==> config.mk <==
export PLATFORM = asap7
export DESIGN_NAME = a_buf_fill_ctrl
export DESIGN_NICKNAME = d
export VERILOG_FILES = /design/src/rtl/a_buf_fill_ctrl_pkg.sv /design/src/rtl/a_buf_fill_ctrl_slot_state.sv /design/src/rtl/a_buf_fill_ctrl.sv
export SDC_FILE = /design/constraint.sdc
export NUM_CORES = 1
export LEC_CHECK = 0
export BUFFER_PORTS_ARGS = -buffer_cell BUFx2_ASAP7_75t_R
export CORE_MARGIN = 2
export CORE_UTILIZATION = 55
export CORNER = TC
export CTS_BUF_LIST = BUFx4_ASAP7_75t_R BUFx8_ASAP7_75t_R BUFx16f_ASAP7_75t_R
export DETAILED_ROUTE_END_ITERATION = 8
export PLACE_DENSITY_LB_ADDON = 0.15
export SYNTH_ARGS = -nofsm -noshare
export SYNTH_HDL_FRONTEND = slang
export SYNTH_SLANG_ARGS = --single-unit
==> constraint.sdc <==
# times in ps, capacitances in fF
create_clock -name clk -period 390 [get_ports clk]
set_input_delay 39 -clock clk [delete_from_list [all_inputs] [get_ports clk]]
set_output_delay 39 -clock clk [all_outputs]
set_load 5 [all_outputs]
==> src/rtl/a_buf_fill_ctrl_pkg.sv <==
// Shared types and constants for the A-operand ping-pong buffer controller.
// Holds array geometry defaults, element-width one-hot codes and the buffer state encoding.
package a_buf_fill_ctrl_pkg;

    localparam int SARRAY_H_DEF = 4;
    localparam int LOAD_W_DEF   = SARRAY_H_DEF * 32;

    localparam logic [2:0] W_1B = 3'b001;
    localparam logic [2:0] W_2B = 3'b010;
    localparam logic [2:0] W_4B = 3'b100;

    typedef enum logic [1:0] {
        EMPTY    = 2'd0,
        FILLING  = 2'd1,
        FULL     = 2'd2,
        DRAINING = 2'd3
    } buf_state_e;

    function automatic logic is_legal_width(input logic [2:0] w);
        return (w == W_1B) || (w == W_2B) || (w == W_4B);
    endfunction

    // Each row holds 4 bytes per column, so narrower elements need more beats.
    function automatic int unsigned beats_for_width(input logic [2:0] w, input int unsigned h);
        int unsigned n;
        case (w)
            W_1B:    n = 4 * h;
            W_2B:    n = 2 * h;
            W_4B:    n = h;
            default: n = 0;
        endcase
        return n;
    endfunction

endpackage

==> src/rtl/a_buf_fill_ctrl_slot_state.sv <==
// One A buffer's lifecycle register: EMPTY -> FILLING -> FULL -> DRAINING -> EMPTY.
// Transition strobes arriving in the wrong state are ignored; state updates one cycle after the strobe.
module a_buf_slot_state
    import a_buf_fill_ctrl_pkg::*;
(
    input  logic       clk,
    input  logic       rst,
    input  logic       i_fill_start,
    input  logic       i_fill_done,
    input  logic       i_drain_start,
    input  logic       i_drain_done,
    output logic [1:0] o_state
);

    buf_state_e r_state;
    buf_state_e w_state_nxt;

    always_ff @(posedge clk) begin
        if (rst) begin
            r_state <= EMPTY;
        end else begin
            r_state <= w_state_nxt;
        end
    end

    always_comb begin
        w_state_nxt = r_state;
        case (r_state)
            EMPTY:    if (i_fill_start)  w_state_nxt = FILLING;
            FILLING:  if (i_fill_done)   w_state_nxt = FULL;
            FULL:     if (i_drain_start) w_state_nxt = DRAINING;
            DRAINING: if (i_drain_done)  w_state_nxt = EMPTY;
            default:                     w_state_nxt = EMPTY;
        endcase
    end

    assign o_state = r_state;

endmodule

==> src/rtl/a_buf_fill_ctrl.sv <==
// Ping-pong fill/drain controller for the A buffers: beats -> registered writes (1 cycle), full buffer -> SARRAY_H read pulses.
// Backpressure via mem_ready_o/cmd_ready_o/drain_ready_o; A_BUF_FILL_PERF_EN adds stall/tile counters.
module a_buf_fill_ctrl
    import a_buf_fill_ctrl_pkg::*;
#(
    parameter int SARRAY_H = SARRAY_H_DEF,
    parameter int LOAD_W   = SARRAY_H * 32
) (
    input  logic              clk,
    input  logic              rst,
    input  logic              cmd_valid_i,
    output logic              cmd_ready_o,
    input  logic [2:0]        cmd_width_i,
    input  logic              mem_valid_i,
    output logic              mem_ready_o,
    input  logic [LOAD_W-1:0] mem_data_i,
    output logic              wr_a_buf_valid_o,
    output logic              wr_a_buf_id_o,
    output logic [2:0]        wr_a_buf_data_width_o,
    output logic [LOAD_W-1:0] wr_a_buf_data_o,
    input  logic              drain_valid_i,
    output logic              drain_ready_o,
    output logic              rd_a_buf_valid_o,
    output logic              rd_a_buf_id_o,
    output logic              err_o
`ifdef A_BUF_FILL_PERF_EN
    ,
    output logic [31:0]       perf_stall_cnt_o,
    output logic [31:0]       perf_tile_cnt_o
`endif
);

    localparam int CNT_W = $clog2(4 * SARRAY_H + 1);
    localparam int ROW_W = (SARRAY_H > 1) ? $clog2(SARRAY_H) : 1;

    logic              r_fill_ptr;
    logic              r_drain_ptr;
    logic              r_filling;
    logic              r_draining;
    logic [2:0]        r_width;
    logic [CNT_W-1:0]  r_beat_cnt;
    logic [CNT_W-1:0]  r_beats_total;
    logic [ROW_W-1:0]  r_row_cnt;
    logic              r_wr_vld;
    logic              r_wr_last;
    logic              r_wr_id;
    logic [2:0]        r_wr_width;
    logic [LOAD_W-1:0] r_wr_dat;
    logic              r_err;

    buf_state_e        w_state [2];
    logic              w_cmd_fire;
    logic              w_cmd_ok;
    logic              w_fill_go;
    logic              w_mem_fire;
    logic [CNT_W-1:0]  w_beat_nxt;
    logic              w_last_beat;
    logic              w_fill_end;
    logic              w_drain_fire;
    logic              w_drain_end;

    assign cmd_ready_o   = !r_filling && (w_state[r_fill_ptr] == EMPTY);
    assign w_cmd_fire    = cmd_valid_i && cmd_ready_o;
    assign w_cmd_ok      = is_legal_width(cmd_width_i);
    assign w_fill_go     = w_cmd_fire && w_cmd_ok;

    assign mem_ready_o   = r_filling && (r_beat_cnt < r_beats_total);
    assign w_mem_fire    = mem_valid_i && mem_ready_o;
    assign w_beat_nxt    = r_beat_cnt + 1'b1;
    assign w_last_beat   = w_mem_fire && (w_beat_nxt == r_beats_total);

    // The buffer turns FULL only once its last write has actually left the block.
    assign w_fill_end    = r_wr_vld && r_wr_last;

    assign drain_ready_o = !r_draining && (w_state[r_drain_ptr] == FULL);
    assign w_drain_fire  = drain_valid_i && drain_ready_o;
    assign w_drain_end   = r_draining && (r_row_cnt == ROW_W'(SARRAY_H - 1));

    for (genvar b = 0; b < 2; b++) begin : g_slot
        logic [1:0] w_st;

        a_buf_slot_state u_slot (
            .clk           (clk),
            .rst           (rst),
            .i_fill_start  (w_fill_go    && (r_fill_ptr  == 1'(b))),
            .i_fill_done   (w_fill_end   && (r_wr_id     == 1'(b))),
            .i_drain_start (w_drain_fire && (r_drain_ptr == 1'(b))),
            .i_drain_done  (w_drain_end  && (r_drain_ptr == 1'(b))),
            .o_state       (w_st)
        );

        assign w_state[b] = buf_state_e'(w_st);
    end

    always_ff @(posedge clk) begin
        if (rst) begin
            r_fill_ptr    <= 1'b0;
            r_filling     <= 1'b0;
            r_width       <= '0;
            r_beat_cnt    <= '0;
            r_beats_total <= '0;
        end else begin
            if (w_fill_go) begin
                r_filling     <= 1'b1;
                r_width       <= cmd_width_i;
                r_beat_cnt    <= '0;
                r_beats_total <= CNT_W'(beats_for_width(cmd_width_i, SARRAY_H));
            end else if (w_mem_fire) begin
                r_beat_cnt    <= w_beat_nxt;
            end
            if (w_fill_end) begin
                r_filling  <= 1'b0;
                r_fill_ptr <= ~r_fill_ptr;
            end
        end
    end

    always_ff @(posedge clk) begin
        if (rst) begin
            r_wr_vld   <= 1'b0;
            r_wr_last  <= 1'b0;
            r_wr_id    <= 1'b0;
            r_wr_width <= '0;
            r_wr_dat   <= '0;
            r_err      <= 1'b0;
        end else begin
            r_wr_vld  <= w_mem_fire;
            r_wr_last <= w_last_beat;
            if (w_mem_fire) begin
                r_wr_id    <= r_fill_ptr;
                r_wr_width <= r_width;
                r_wr_dat   <= mem_data_i;
            end
            // Illegal widths are consumed so the command stream cannot wedge.
            r_err <= w_cmd_fire && !w_cmd_ok;
        end
    end

    always_ff @(posedge clk) begin
        if (rst) begin
            r_drain_ptr <= 1'b0;
            r_draining  <= 1'b0;
            r_row_cnt   <= '0;
        end else if (w_drain_fire) begin
            r_draining <= 1'b1;
            r_row_cnt  <= '0;
        end else if (r_draining) begin
            if (w_drain_end) begin
                r_draining  <= 1'b0;
                r_drain_ptr <= ~r_drain_ptr;
                r_row_cnt   <= '0;
            end else begin
                r_row_cnt <= r_row_cnt + 1'b1;
            end
        end
    end

    assign wr_a_buf_valid_o      = r_wr_vld;
    assign wr_a_buf_id_o         = r_wr_id;
    assign wr_a_buf_data_width_o = r_wr_width;
    assign wr_a_buf_data_o       = r_wr_dat;
    assign rd_a_buf_valid_o      = r_draining;
    assign rd_a_buf_id_o         = r_drain_ptr;
    assign err_o                 = r_err;

`ifdef A_BUF_FILL_PERF_EN
    logic [31:0] r_perf_stall;
    logic [31:0] r_perf_tile;

    always_ff @(posedge clk) begin
        if (rst) begin
            r_perf_stall <= '0;
            r_perf_tile  <= '0;
        end else begin
            if (r_filling && !mem_valid_i && (r_perf_stall != '1)) begin
                r_perf_stall <= r_perf_stall + 1'b1;
            end
            if (w_drain_end && (r_perf_tile != '1)) begin
                r_perf_tile <= r_perf_tile + 1'b1;
            end
        end
    end

    assign perf_stall_cnt_o = r_perf_stall;
    assign perf_tile_cnt_o  = r_perf_tile;
`endif

endmodule

==> results.md <==
* Leak Pwr at 167.5 nW
* Worst path max stage delay at 73 ps
* Critical path origin: r_beat_cnt[3]$_SDFFE_PP0P_
* CTS max path bufs at 2
* Worst Min Path Start: cmd_width_i[2]
* Worst Path Max Fanout at 133
* Initial DRC Count at 246
* Sequential fraction of design power at 37.9%
* Sequential Area at 45.49 sq um
* Post-Route Skew at 9.779 ps
* R2R Path Start: r_beat_cnt[3]$_SDFFE_PP0P_
* First-pass GRT wire length at 4291 um
* CP Capture Point: wr_a_buf_data_o[44]$_SDFFE_PP0P_
* CTS tree: built
* Worst skew pair latency at 108 ps
* Starting Density at 56.19%
* Postcts setup bufs at 0
* Top-area cell type share of the netlist area at 47.60%
* Area contributors post-synth: DFFHQNx1, OA211x2, AO21x1, INVx1, BUFx2
* Post-layout util at 88.94%
* Combinational share of power at 12.4%
* Average vias per placed instance at 6.735
* Antenna diodes at 0
* DRC viols at 0
* Worst Tran Pin Value at 219.6 ps
* Pwr dens at 8574 nW/um^2
* Post-synthesis sequential area ratio at 47.60%
* Min-Delay Path Depth at 5
* WP data arrival at 461 ps
* Multi-input gate area at 37.30 sq um
* Final Setup Violations at 0
* Final nets at 1511
* Synth warn at 1
* Die ar. at 295.2 sq um
* CP max-delay cell: OA211x2
* Worst-case reg-to-reg path depth at 7
* Outcome: completed
* Leading area contributor after synthesis: DFFHQNx1
* Total Wirelength at 3384 um
* Maximum vdd drop at 4.141 mV
* Number of fill cells in the layout at 541
* Final ANT Viol Nets at 0
* Critical Path Source Type: flop
* Setup TNS at 0 ps
* Slew Limit Fails at 0
* Core Region at 170.1 sq um
* Total CTS buffers at 17
* Vias in the first global route at 8200
* Cell count after synthesis at 731
* Routed via count at 9995
* #FFs+latches synth at 156
* Clk root buf: BUFx4
* CP cell instances: INVx2 > OAI22x1 > AO22x2 > NAND2x2 > BUFx10 > OA211x2 > BUFx2
* Routed len/inst at 2.280 um
* Post-Syn Nets at 867
* Crit Path Category: flop to flop
* Pin count of the biggest net entering global routing at 134
* Async SR Flop Fraction at 0%
* GRT Total Usage at 11.28%
* Total gr overflow at 0
* Syn-to-layout area delta at 58.29%
* Clock Pin Slew Worst Setup and Hold Paths at 14 ps
* Most used DFF post-synth: DFFHQNx1
* Die Y at 17.18 um
* MaxCap Viol Count at 0
* Pre-antenna DRT Iters at 4
* FF-to-FF setup slack at 29 ps
* Psw at 0.3012 mW
* # port buffers at 274
* # rows at 48
* Final GP Congestion at 0.5766
* Internal power at 0.9955 mW
* Sw Ratio at 23.23%
* Post-DP HPWL at 1784 um
* Clock power frac at 49.7%
* Hold crit path type: primary input to flop
* Sink Count at 156
* RSZ-0062 raised after global routing: false
* Reg2reg end: wr_a_buf_data_o[44]$_SDFFE_PP0P_
* Crit. End Element: flop
* Avg Synthesized Cell Area at 0.1307 sq um
* Cell Count, Final, Fillers Out at 1484
* Max Fclk at 2.771 GHz
* Cell with the most instances after synthesis: DFFHQNx1
* CTS resizes at 0
* Hold_buf cts at 219
* Tcrit/Tclk final at 92.54%
* CTS HTree Levels at 4
* Die span in x at 17.18 um
* Final-report hold violation count at 0
* Share of cells above drive strength 1 at 63.90%
* Post-synth top cells: DFFHQNx1, INVx1, AO21x1
* Minimum clock period at 360.9 ps
* Netlist cell types at 34
* # IOs at 275
* Placed instance count at 1048
* Relative slew slack at 31.36%
* Area of the mapped netlist at 95.56 sq um
* CP required at 490 ps
==> final cells by class <==
type / count / area share [%]
Inverter: 154 / 4.482
Multi-Input combinational cell: 359 / 24.66
Tap cell: 96 / 1.851
Clock inverter: 6 / 0.5109
Sequential cell: 156 / 30.08
Timing Repair Buffer: 687 / 33.39
Clock buffer: 26 / 5.032
==> worst max-delay path, delay by kind of cell, from the launching register on <==
kind,cells,cell delay [ps]
AO/OA/AOI/OAI,3,133
buffers and inverters,3,76
flip-flops,1,67
AND/OR/NAND/NOR,1,12
==> layer usage <==
layer	track usage (%)	wire, um	vias up	share of wire (%)
M3	22.31	1673	929	49
M6	0	1	0	0.030
M4	6.217	462	204	14
M5	5.977	243	4	7.2
M1	-	-	3761	-
M7	0	0	-	0
M2	20.87	1003	5097	30
==> worst min-delay path by stage <==
stage / to
2_1_floorplan: r_width[0]$_SDFFE_PP0P_
3_3_place_gp: r_width[0]$_SDFFE_PP0P_
3_5_place_dp: r_width[2]$_SDFFE_PP0P_
4_1_cts: wr_a_buf_data_o[8]$_SDFFE_PP0P_
5_1_grt: r_beats_total[3]$_SDFFE_PP0P_
6_report: r_width[1]$_SDFFE_PP0P_
==> power groups by stage <==
stage | registers, mW | clock network [mW] | logic, mW
floorplan | 0.506 | 0 | 0.0747
global placement | 0.506 | 0 | 0.103
detailed placement | 0.506 | 0 | 0.103
CTS | 0.492 | 0.646 | 0.131
global route | 0.491 | 0.660 | 0.165
finish | 0.492 | 0.645 | 0.160
==> state kept, by name, summed over array words and instances (netlist names) <==
signal / cells
wr_a_buf_data_o: 128
r_beat_cnt: 5
g_slot.u_slot.o_state: 4
r_beats_total: 3
r_width: 3
wr_a_buf_data_width_o: 3
r_row_cnt: 2
err_o: 1
r_fill_ptr: 1
r_filling: 1
r_wr_last: 1
rd_a_buf_id_o: 1
rd_a_buf_valid_o: 1
wr_a_buf_id_o: 1
wr_a_buf_valid_o: 1
==> cells by family after synthesis <==
kind of cell	synth area share, %
buf+inv	13.37
xor+xnor	1.175
compound gates	32.19
flops	47.60
simple gates	5.661
==> through the flow <==
| stage | power [mW] | instance area, sq um | hold WS (ps) | worst slack (ps) |
|---|---|---|---|---|
| 2_1_floorplan | 0.5808 | 95.56 | 50.56 | 118.5 |
| 3_3_place_gp | 0.6088 | 113.4 | 52.05 | 91.77 |
| 3_5_place_dp | 0.6090 | 113.4 | 52.40 | 87.99 |
| 4_1_cts | 1.269 | 137.8 | -38.35 | 35.22 |
| 5_1_grt | 1.317 | 151.3 | 5.652 | 26.92 |
| 6_report | 1.297 | 151.3 | 8.016 | 29.09 |
==> placed cells by master, fill, tap and decap left out, drive strengths merged, types with 3 or more instances in the layout <==
cell / count
OR5: 3
OA211: 137
NAND2: 8
OA21: 5
NOR2: 5
INV: 159
OR3: 7
AO21: 139
AND2: 10
OAI21: 8
AND3: 10
XNOR2: 4
AND4: 4
BUF: 713
DFFHQN: 156
XOR2: 3
No activity file was read; power rests on OpenSTA's default activity.
